## src/rtl/systolic_array_feeder.sv

```systemverilog
// systolic_array_feeder: command-driven sequencer that loads weights and
// input/partial-sum rows into a systolic array, collects the output rows in
// whatever order the array produces them, and returns them in row order.
module systolic_array_feeder #(
  parameter int N  = 4,
  parameter int DW = 16,
  parameter int RW = $clog2(N)
) (
  input  logic              clk,
  input  logic              rst,
  input  logic              cmd_valid,
  output logic              cmd_ready,
  input  logic              cmd_load_w,
  input  logic [1:0]        cmd_gap,
  input  logic              src_valid,
  output logic              src_ready,
  input  logic [N*DW-1:0]   src_data,
  input  logic [N*DW-1:0]   src_partial,
  output logic              sa_weight_en,
  output logic              sa_input_en,
  output logic              sa_partial_en,
  output logic [RW-1:0]     sa_row_in_en,
  output logic [RW-1:0]     sa_row_ps_en,
  output logic [N*DW-1:0]   sa_array_in,
  output logic [N*DW-1:0]   sa_array_in_partials,
  input  logic              sa_out_en,
  input  logic [RW-1:0]     sa_row_out,
  input  logic [N*DW-1:0]   sa_array_output,
  input  logic              sa_drained,
  output logic              res_valid,
  input  logic              res_ready,
  output logic [RW-1:0]     res_row,
  output logic [N*DW-1:0]   res_data,
  output logic              done,
  output logic              err
);

  localparam logic [2:0] S_IDLE    = 3'd0;
  localparam logic [2:0] S_WLOAD   = 3'd1;
  localparam logic [2:0] S_WSETTLE = 3'd2;
  localparam logic [2:0] S_INLOAD  = 3'd3;
  localparam logic [2:0] S_GAP     = 3'd4;
  localparam logic [2:0] S_DRAIN   = 3'd5;
  localparam logic [2:0] S_RESULT  = 3'd6;

  logic [2:0]                 state;
  logic [RW-1:0]              k;       // rows accepted in the current load phase
  logic [1:0]                 gap_q;   // latched inter-row gap
  logic [1:0]                 gcnt;    // remaining gap cycles
  logic [RW-1:0]              r;       // result row being offered
  logic [N-1:0]               mask;    // output rows captured so far
  logic [N-1:0][N*DW-1:0]     rbuf;    // captured output rows, indexed by row

  logic         accept;
  logic         cap_ok;
  logic         res_fire;
  logic [N-1:0] hot;
  logic [N-1:0] mask_nx;

  assign cmd_ready = !rst && (state == S_IDLE);
  assign src_ready = !rst && ((state == S_WLOAD) || (state == S_INLOAD));
  assign accept    = src_valid && src_ready;
  assign cap_ok    = sa_out_en &&
                     ((state == S_INLOAD) || (state == S_GAP) || (state == S_DRAIN));
  assign res_valid = (state == S_RESULT);
  assign res_fire  = res_valid && res_ready;
  assign res_row   = r;
  assign res_data  = res_valid ? rbuf[r] : '0;

  // Mask as it will be after this cycle's capture, so a last row arriving
  // together with sa_drained releases DRAIN on the same edge.
  always_comb begin
    hot = '0;
    if (cap_ok) hot[sa_row_out] = 1'b1;
    mask_nx = mask | hot;
  end

  // Sequencer: command accept, weight/input streaming, gaps, drain, result return.
  always_ff @(posedge clk) begin
    if (rst) begin
      state <= S_IDLE;
      k     <= '0;
      gap_q <= '0;
      gcnt  <= '0;
      r     <= '0;
      done  <= 1'b0;
    end else begin
      done <= 1'b0;
      case (state)
        S_IDLE: if (cmd_valid) begin
          gap_q <= cmd_gap;
          k     <= '0;
          r     <= '0;
          state <= cmd_load_w ? S_WLOAD : S_INLOAD;
        end
        S_WLOAD: if (accept) begin
          k <= k + 1'b1;                       // wraps to 0 after row N-1
          if (k == RW'(N-1)) state <= S_WSETTLE;
        end
        S_WSETTLE: state <= S_INLOAD;
        S_INLOAD: if (accept) begin
          k <= k + 1'b1;
          if (k == RW'(N-1)) begin
            state <= S_DRAIN;
          end else if (gap_q != 2'd0) begin
            gcnt  <= gap_q;
            state <= S_GAP;
          end
        end
        S_GAP: begin
          gcnt <= gcnt - 2'd1;
          if (gcnt == 2'd1) state <= S_INLOAD;
        end
        S_DRAIN: if ((&mask_nx) && sa_drained) state <= S_RESULT;
        S_RESULT: if (res_fire) begin
          r <= r + 1'b1;
          if (r == RW'(N-1)) begin
            done  <= 1'b1;
            state <= S_IDLE;
          end
        end
        default: state <= S_IDLE;
      endcase
    end
  end

  // Output-row capture into the reorder buffer, with sticky protocol error.
  always_ff @(posedge clk) begin
    if (rst) begin
      mask <= '0;
      rbuf <= '0;
      err  <= 1'b0;
    end else begin
      if ((state == S_IDLE) && cmd_valid) mask <= '0;
      if (sa_out_en) begin
        if (cap_ok) begin
          rbuf[sa_row_out] <= sa_array_output;
          mask[sa_row_out] <= 1'b1;
          if (mask[sa_row_out]) err <= 1'b1;
        end else begin
          err <= 1'b1;
        end
      end
    end
  end

  // Registered array strobes: one-cycle pulse per accepted source row, else all zero.
  always_ff @(posedge clk) begin
    if (rst) begin
      sa_weight_en         <= 1'b0;
      sa_input_en          <= 1'b0;
      sa_partial_en        <= 1'b0;
      sa_row_in_en         <= '0;
      sa_row_ps_en         <= '0;
      sa_array_in          <= '0;
      sa_array_in_partials <= '0;
    end else begin
      sa_weight_en         <= 1'b0;
      sa_input_en          <= 1'b0;
      sa_partial_en        <= 1'b0;
      sa_row_in_en         <= '0;
      sa_row_ps_en         <= '0;
      sa_array_in          <= '0;
      sa_array_in_partials <= '0;
      if (accept && (state == S_WLOAD)) begin
        sa_weight_en <= 1'b1;
        sa_row_in_en <= ~k;                  // N-1-k, N being a power of two
        sa_array_in  <= src_data;
      end
      if (accept && (state == S_INLOAD)) begin
        sa_input_en          <= 1'b1;
        sa_partial_en        <= 1'b1;
        sa_row_in_en         <= k;
        sa_row_ps_en         <= k;
        sa_array_in          <= src_data;
        sa_array_in_partials <= src_partial;
      end
    end
  end

endmodule

```

## config.mk

```make
export PLATFORM = asap7
export DESIGN_NAME = systolic_array_feeder
export DESIGN_NICKNAME = d
export VERILOG_FILES = /design/src/rtl/systolic_array_feeder.sv
export SDC_FILE = /design/constraint.sdc
export NUM_CORES = 1
export LEC_CHECK = 0
export BUFFER_PORTS_ARGS = -buffer_cell BUFx4_ASAP7_75t_R
export CORE_MARGIN = 1.2
export CORE_UTILIZATION = 50
export CORNER = TC
export DETAILED_ROUTE_END_ITERATION = 12
export GPL_ROUTABILITY_DRIVEN = 1
export GPL_TIMING_DRIVEN = 1
export MAX_ROUTING_LAYER = M5
export PLACE_DENSITY = 0.75
export SKIP_CTS_REPAIR_TIMING = 1
export SLEW_MARGIN = 5
export SYNTH_ARGS = -nofsm -noshare
export SYNTH_HDL_FRONTEND = slang
export SYNTH_SLANG_ARGS = --single-unit
```

## constraint.sdc

```tcl
# times in ps, capacitances in fF
create_clock -name clk -period 370 [get_ports clk]
set_clock_uncertainty 15 [all_clocks]
set_input_delay 74 -clock clk [delete_from_list [all_inputs] [get_ports clk]]
set_output_delay 74 -clock clk [all_outputs]
set_load 3 [all_outputs]
```

==> results.tsv, run 1 <==
stage	metric	value	unit
floorplanning	chipHeight	24.72	um
sta	tightest_slew	251.3	ps
logic_synthesis	ys_ff_latch	407	
route	dr.first_iter.drc_count	423	
flow_run	drv_cap	0	
clock_network	clock-sinks	407	
logic_synthesis	synth-simple-area-share	0.1997	
logic_synthesis	ys_types	27	
clock_network	clock-root-buffer	BUFx8	
power_and_ir_drop	max-vdd-ir-drop	4.539	mV
sta	hold_viol	0	
outcome	status	finished, violations left	
clock_network	clkLatencyLatePin	95	ps
clock_network	cts_tree	done	
logic_synthesis	synth_top_area_cell	DFFHQNx1	
critical_path	cp_max_fo	40	
route	wl_m3	2.657	mm
logic_synthesis	synthCells	1907	
floorplanning	dieArea	610.9	sq um
clock_network	cts_buffers	22	
layout	drive_gt1_frac	0.5257	
logic_synthesis	netlist_area	249.0	sq um
layout	area_growth	25.22	%
power_and_ir_drop	p_int	2.328	mW
place	place_congestion	0.6532	
worst_hold_path	hold_path.startpoint	sa_array_output[63]	
layout	finalNonFillerCells	2553	
layout	final_nets	2578	
global_route	gr-usage-m3	0.1945	
place	placed_cell_area	289.7	sq um
clock_network	htree_levels	1	
floorplanning	fp.coreArea	492.6	sq um
route	wl_per_cell	2.308	um
global_route	grtUsageTotal	0.1376	
route	vias	18408	
critical_path	worstReg2RegStart	state[2]	
place	pre_cts_slack	22.19	ps
power_and_ir_drop	p_sw	0.8190	mW
route	drc_errors	0	
floorplanning	io_pins	410	
worst_hold_path	min_path_type	in2reg	
route	avgViaCountPerCell	7.210	
logic_synthesis	ys.warnings.count	1	
power_and_ir_drop	powerDensity	10090	nW/um^2
worst_hold_path	hold_end	rbuf[63]	
layout	multi_input_area	106.5	sq um
critical_path	crit_required	281	ps
power_and_ir_drop	power_frac_clock	0.305	
route	firstDrtPassIters	4	
logic_synthesis	synth_comb_area_leader	compound AO/OA/AOI/OAI gates	
power_and_ir_drop	p_comb_frac	0.208	
global_route	grt_overflow_total	0	
critical_path	crit_arrival	335	ps
route	wirelength	5.892	mm
route	m4_length	719	um
floorplanning	start_util	0.5056	
global_route	top_usage_layer	M2	
logic_synthesis	synth_xor_area_frac	0.001932	
sta	rsz0062_at_grt	true	
sta	finalWorstSetupSlack	-54.18	ps
worst_hold_path	hold_depth	2	
logic_synthesis	ys_seq_area_frac	0.4766	
route	wl_m2	2.322	mm
layout	seqCellArea	118.8	sq um
sta	tns	-2926	ps
logic_synthesis	synthAdderAreaFrac	0	
global_route	gr-usage-m2	0.2683	
logic_synthesis	synth_compound_area_frac	0.2251	
layout	n_fill_cell	2252	
sta	maxSlewHeadroom	0.2146	
sta	period_share	1.146	
clock_network	clock_path_buffers	3	
power_and_ir_drop	power_leakage	347.0	nW
clock_network	clkTransAtPathRegs	18	ps
route	ant_nets	0	
outcome	failed_checks	negative setup slack	
critical_path	crit_type	reg2out	
place	dp_cells	2366	
global_route	grt_max_degree	242	
floorplanning	rows	82	
global_route	use_m4	0.03283	
sta	period_minus_slack	424.2	ps
power_and_ir_drop	pwr-share-seq	0.487	
critical_path	reg2reg_to	rbuf[6]	
global_route	grt_pass1_wl	8.548	mm
critical_path	rrSetupSlack	23	ps
place	dp_hpwl	3.823	mm
place	io_buffers	409	
power_and_ir_drop	power.share.switching	0.2603	
sta	setup_viol	64	
critical_path	reg2reg_depth	6	
floorplanning	die_width	24.72	um
logic_synthesis	syn_nets	2111	
logic_synthesis	yosysTopAreaCellShare	0.4766	
global_route	first_global_vias	15739	
logic_synthesis	syn_avg_cell_area	0.1306	sq um
layout	mostFrequentLayoutCell	DFFHQNx1	
sta	hold_slack	5.299	ps
critical_path	end_kind	primary output	
layout	final_cell_mix	403 x DFFHQNx1, 401 x BUFx4, 392 x NAND2x1, 389 x OA211x2, 278 x INVx1	
sta	clock.fmax	2357	MHz
sta	finalMaxSlewViolations	0	
layout	antenna_cells	0	
layout	final_cell_area	311.8	sq um
critical_path	crit_path_start_kind	flip-flop	
logic_synthesis	yosys-top-cells-area	DFFHQNx1 48%, OA211x2 18%, NAND2x1 14%	
[sequential cells by signal, indices dropped and copies added, names as in the netlist, 3 cells and up]
| name | cells |
|---|---|
| mask | 4 |
| rbuf | 256 |
| sa_array_in | 64 |
| sa_array_in_partials | 64 |
| state | 3 |
[final cells by class]
class                           count  share of cell area
Sequential cell                   407              0.3808
Multi-Input combinational cell   1059              0.3415
Timing Repair Buffer              601              0.1923
Inverter                          283             0.04007
Clock buffer                       35             0.02890
Tap cell                          164             0.01534
Clock inverter                      4            0.001029
[per-layer routing]
layer	vias to the layer above	share of wire
M7	-	0
M6	0	0
M5	0	0.033
M4	184	0.12
M3	1246	0.45
M2	9836	0.39
M1	7142	-
[through the flow]
stage	utilization	total power [mW]
final	0.6331	3.147
after global routing	0.6331	3.226
after floorplan	-	2.033
after global placement	0.5881	2.181
after detailed placement	0.5881	2.188
after CTS	0.6071	3.114
[Yosys cell counts]
cell	count
AND2x2	138
AND3x1	8
AND4x1	1
AND5x1	1
AO21x1	14
AO22x1	1
AOI211x1	4
AOI21x1	8
AOI221x1	1
AOI22x1	1
BUFx2	156
BUFx6f	2
DFFHQNx1	407
INVx1	281
INVx2	1
INVx3	1
NAND2x1	393
NOR2x1	11
NOR2x2	1
OA211x2	389
OA21x2	69
OAI22x1	2
OR2x2	1
OR3x1	11
OR3x2	1
OR4x1	1
XNOR2x2	3
[critical path, cell delays in order (launching register included)]
cell and delay [ps]:
DFFHQNx3 74, BUFx6f 29, BUFx12f 26, NAND2x1 22
OA211x2 29, OA21x2 21, BUFx4 26
[cells by family after synthesis]
logic type / Yosys count
simple gates: 567
xor+xnor: 3
flops: 407
compound gates: 489
buf+inv: 441
[power groups by stage]
stage,combinational [mW],clock (mW),sequential [mW]
finish,0.655,0.959,1.53
global route,0.687,1.00,1.54
CTS,0.609,0.968,1.54
detailed placement,0.606,0,1.58
global placement,0.601,0,1.58
floorplan,0.463,0,1.57
[worst max path at each step]
stage	cells past startpoint	to	startpoint	slack, ps
floorplan	5	cmd_ready	rst	43
global placement	5	res_data[13]	res_row[0]	24
CTS	5	res_data[24]	res_row[0]	-79
detailed placement	8	gcnt[0]	state[2]	22
global route	6	res_data[18]	res_row[0]	-63
finish	6	res_data[15]	res_row[0]	-54
No activity file was read; power rests on OpenSTA's default activity.
==> run 2, diff against run 1 <==
- clock period: 370 -> 410 ps (I/O delays scaled with it)
==> run 2 against run 1 <==
The flow finishes with violations (max-slew violations, negative setup slack). Cell count is 0.55% lower. Total power shrank 10%. Combinational power fell by 8.9%. Critical path type unchanged. Largest cell class unchanged. Largest power group unchanged.
==> results.tsv, run 2 (synthesis results as in run 1) <==
stage	metric	value	unit
worst_hold_path	min_path_type	in2reg	
critical_path	crit_arrival	341	ps
critical_path	crit_required	313	ps
layout	final_cell_mix	405 x DFFHQNx1, 400 x BUFx4, 389 x OA211x2, 348 x NAND2x1, 278 x INVx1	
critical_path	cp_max_fo	26	
critical_path	worstReg2RegStart	state[2]	
sta	setup_viol	64	
sta	period_minus_slack	438.1	ps
clock_network	htree_levels	1	
floorplanning	chipHeight	24.72	um
clock_network	clkTransAtPathRegs	19	ps
sta	tns	-1437	ps
clock_network	clock-sinks	407	
layout	final_cell_area	315.2	sq um
place	placed_cell_area	288.2	sq um
global_route	grtUsageTotal	0.1353	
route	wl_m2	2.455	mm
flow_run	drv_cap	0	
sta	finalMaxSlewViolations	83	
critical_path	end_kind	primary output	
floorplanning	start_util	0.5056	
sta	maxSlewHeadroom	-0.2499	
clock_network	clock-root-buffer	BUFx8	
layout	utilization	0.6400	
layout	finalNonFillerCells	2539	
sta	clock.fmax	2282	MHz
route	dr.first_iter.drc_count	406	
place	dp_hpwl	3.770	mm
global_route	grt_pass1_wl	8.413	mm
clock_network	cts_buffers	23	
floorplanning	die_width	24.72	um
layout	top_register	rbuf	
critical_path	cp-startpoint	res_row[0]	
power_and_ir_drop	power_leakage	357.4	nW
critical_path	max_stage_delay	88	ps
clock_network	clkLatencyLatePin	96	ps
critical_path	crit_slowest_cell	DFFHQNx3	
layout	antenna_cells	0	
power_and_ir_drop	power	2.828	mW
critical_path	cp_common_cell	BUFx12f	
route	ant_nets	0	
place	place_congestion	0.6394	
floorplanning	io_pins	410	
sta	period_share	1.069	
critical_path	crit_type	reg2out	
layout	final_nets	2566	
power_and_ir_drop	max-vdd-ir-drop	4.698	mV
route	wirelength	6.056	mm
layout	largestRegisters	rbuf x256, sa_array_in x64, sa_array_in_partials x64	
sta	rsz0062_at_grt	true	
route	firstDrtPassIters	4	
global_route	grt_max_degree	166	
sta	finalWorstSetupSlack	-28.12	ps
route	avgViaCountPerCell	7.288	
layout	drive_gt1_frac	0.5406	
route	drc_errors	0	
outcome	failed_checks	max-slew violations, negative setup slack	
route	vias	18504	
critical_path	crit_path_start_kind	flip-flop	
power_and_ir_drop	powerDensity	8971	nW/um^2
sta	tightest_slew	400.0	ps
floorplanning	rows	82	
global_route	first_global_vias	15713	
clock_network	cts_tree	done	
critical_path	crit_path_cell_trace	BUFx12f > BUFx12f > OA211x2 > OA21x2 > BUFx4	
place	dp_cells	2352	
worst_hold_path	hold_path.startpoint	sa_array_output[29]	
sta	hold_viol	0	
layout	area_growth	26.59	%
sta	hold_slack	11.63	ps
clock_network	clock_path_buffers	3	
outcome	status	finished, violations left	
place	io_buffers	409	
floorplanning	fp.coreArea	492.6	sq um
floorplanning	dieArea	610.9	sq um
global_route	grt_overflow_total	0	
route	wl_m3	2.689	mm
place	pre_cts_slack	56.14	ps
route	m4_length	709	um
layout	mostFrequentLayoutCell	DFFHQNx1	
route	wl_per_cell	2.385	um
layout	largest_reg_flops	256	
-- run 2: changes by cell type in the layout (fill, tap and decap cells not counted), moves of 5 or more --
cell / change
BUFx12f: +5
BUFx2: -10
BUFx3: -11
NAND2x1: -44
BUFx16f: +5
NAND2x2: +44
-- run 2: layer usage --
| metal | track usage | vias up | share of wire |
|---|---|---|---|
| M7 | - | - | 0 |
| M6 | - | 0 | 0 |
| M5 | 0.02510 | 0 | 0.033 |
| M4 | 0.03151 | 186 | 0.12 |
| M3 | 0.1865 | 1275 | 0.44 |
| M2 | 0.2688 | 9927 | 0.41 |
| M1 | - | 7116 | - |
-- run 2: final timing paths --
path / to / slack [ps] / depth (start not counted)
worst min-delay path: rbuf[29] / 12 / 2
worst max-delay path: res_data[27] / -28 / 5
worst min register to register: mask[0] / 44 / 1
worst max register to register: rbuf[66] / 37 / 5
-- run 2: critical path: cells and delay by family, from the launching register on --
family,cells,cell delay (ps)
buf+inv,3,84
compound gates,2,63
flops,1,88
-- run 2: area by class of cell --
class | count | area [sq um]
fill | 2279 | 177.3
sequential | 407 | 118.7
multi-input combinational | 1059 | 108.9
timing repair buffer | 588 | 61.13
inverter | 283 | 12.52
clock buffer | 33 | 8.325
tap | 164 | 4.782
clock inverter | 5 | 0.8165
-- run 2: power breakdown --
part	switching (mW)	total, mW	internal [mW]
logic	0.281	0.597	0.315
registers	0.0595	1.39	1.33
clock network	0.415	0.845	0.431
total	0.755	2.83	2.07
==> run 3, diff against run 2 <==
- MAX_ROUTING_LAYER: M5 -> unset
- RECOVER_POWER: unset -> 50
==> run 3 against run 2 <==
Critical endpoint is now res_data[55]. Worst hold slack got worse by 0.86 ps. First-iteration DRC count increased by 8.6%. Via count increased by 0.14%. Non-clock buffer count decreased by 2. Global-route usage decreased by 2.9 points. Worst setup slack improved by 0.79 ps. Cell area decreased by 1.3%. Clock-buffer cell count decreased by 3. Fmax increased by 0.18%. Die area unchanged. Cell count unchanged. The flow finishes with violations (negative setup slack).
==> results.tsv, run 3 (synthesis results as in run 1) <==
stage	metric	value	unit
outcome	status	finished, violations left	
outcome	failed_checks	negative setup slack	
sta	period_share	1.067	
route	ant_nets	0	
global_route	grt_max_degree	145	
sta	period_minus_slack	437.3	ps
route	avgViaCountPerCell	7.298	
floorplanning	io_pins	410	
worst_hold_path	hold_end	rbuf[157]	
sta	maxSlewHeadroom	0.1139	
clock_network	cts_buffers	22	
critical_path	crit_required	313	ps
power_and_ir_drop	power	2.889	mW
clock_network	clock-sinks	407	
critical_path	crit_type	reg2out	
layout	utilization	0.6316	
place	placed_cell_area	289.2	sq um
route	drc_errors	0	
critical_path	crit_path_cell_trace	BUFx10 > OA211x2 > OA21x2 > BUFx4	
clock_network	clock-root-buffer	BUFx8	
layout	largest_reg_flops	256	
critical_path	crit_slowest_cell	DFFHQNx2	
power_and_ir_drop	max-vdd-ir-drop	5.120	mV
critical_path	rrSetupSlack	-8	ps
layout	largestRegisters	rbuf x256, sa_array_in x64, sa_array_in_partials x64	
layout	top_register	rbuf	
floorplanning	die_width	24.72	um
place	io_buffers	409	
critical_path	cp_max_fo	44	
sta	hold_slack	10.76	ps
layout	final_cell_mix	409 x BUFx4, 405 x DFFHQNx1, 389 x NAND2x1, 389 x OA211x2, 280 x INVx1	
floorplanning	dieArea	610.9	sq um
clock_network	clkLatencyLatePin	97	ps
layout	final_nets	2563	
route	firstDrtPassIters	4	
floorplanning	rows	82	
route	wl_per_cell	2.362	um
global_route	gr-usage-m3	0.1967	
critical_path	reg2reg_depth	7	
critical_path	max_stage_delay	70	ps
sta	finalWorstSetupSlack	-27.32	ps
global_route	top_usage_layer	M2	
global_route	gr-usage-m2	0.2612	
sta	rsz0062_at_grt	true	
clock_network	cts_tree	done	
critical_path	crit_arrival	340	ps
global_route	first_global_vias	16089	
route	vias	18529	
critical_path	end_kind	primary output	
critical_path	crit_path_start_kind	flip-flop	
layout	mostFrequentLayoutCell	BUFx4	
sta	setup_viol	99	
floorplanning	fp.coreArea	492.6	sq um
global_route	grt_overflow_total	0	
layout	finalNonFillerCells	2539	
sta	hold_viol	0	
global_route	grt_pass1_wl	8.569	mm
sta	tns	-1029	ps
layout	final_cell_area	311.1	sq um
place	dp_hpwl	3.860	mm
global_route	use_m4	0.04055	
place	pre_cts_slack	51.91	ps
clock_network	clkTransAtPathRegs	20	ps
worst_hold_path	min_path_type	in2reg	
sta	finalMaxSlewViolations	0	
clock_network	clock_path_buffers	3	
clock_network	htree_levels	1	
layout	area_growth	24.93	%
route	dr.first_iter.drc_count	441	
sta	clock.fmax	2287	MHz
worst_hold_path	hold_path.startpoint	sa_array_output[29]	
critical_path	reg2reg_to	rbuf[20]	
route	wirelength	5.996	mm
place	dp_cells	2359	
power_and_ir_drop	power_leakage	345.5	nW
layout	drive_gt1_frac	0.5217	
critical_path	worstReg2RegStart	state[2]	
flow_run	drv_cap	0	
floorplanning	chipHeight	24.72	um
floorplanning	start_util	0.5056	
layout	antenna_cells	0	
worst_hold_path	hold_depth	2	
sta	tightest_slew	283.6	ps
global_route	grtUsageTotal	0.1061	
place	place_congestion	0.5783	
power_and_ir_drop	powerDensity	9285	nW/um^2
[run 3: worst max path at each step]
stage	from	endpoint	slack, ps	cells after the start
6_report	res_row[1]	res_data[55]	-27	4
5_1_grt	res_row[0]	res_data[49]	-27	6
4_1_cts	res_row[0]	res_data[61]	-42	5
3_5_place_dp	sa_out_en	rbuf[63]	52	7
3_3_place_gp	sa_out_en	rbuf[63]	52	7
2_1_floorplan	rst	cmd_ready	67	5
[run 3: power by group]
| group | internal (mW) | switching [mW] | leakage (nW) |
|---|---|---|---|
| Sequential | 1.32 | 0.0552 | 89.5 |
| Combinational | 0.310 | 0.278 | 240 |
| Clock | 0.498 | 0.423 | 15.7 |
| Total | 2.13 | 0.757 | 345 |
[run 3: area by class of cell]
type	count	area (sq um)
Fill cell	2254	181.5
Sequential cell	407	118.7
Multi-Input combinational cell	1059	106.6
Timing Repair Buffer	586	58.31
Inverter	283	12.55
Clock buffer	30	9.273
Tap cell	164	4.782
Clock inverter	10	0.8894
[run 3: metal layers]
metal | vias to the layer above | routed length [um] | part of all wire
M1 | 7113 | - | -
M2 | 9948 | 2322 | 0.39
M3 | 1284 | 2733 | 0.46
M4 | 184 | 758 | 0.13
M5 | 0 | 181 | 0.030
M6 | 0 | 0 | 0
M7 | - | 0 | 0
[run 3: critical path: cells and delay by family, from the launching register on]
kind	cells	cell delay, ps
AOI/OAI and AO/OA	2	90
DFF	1	70
buffers and inverters	2	63
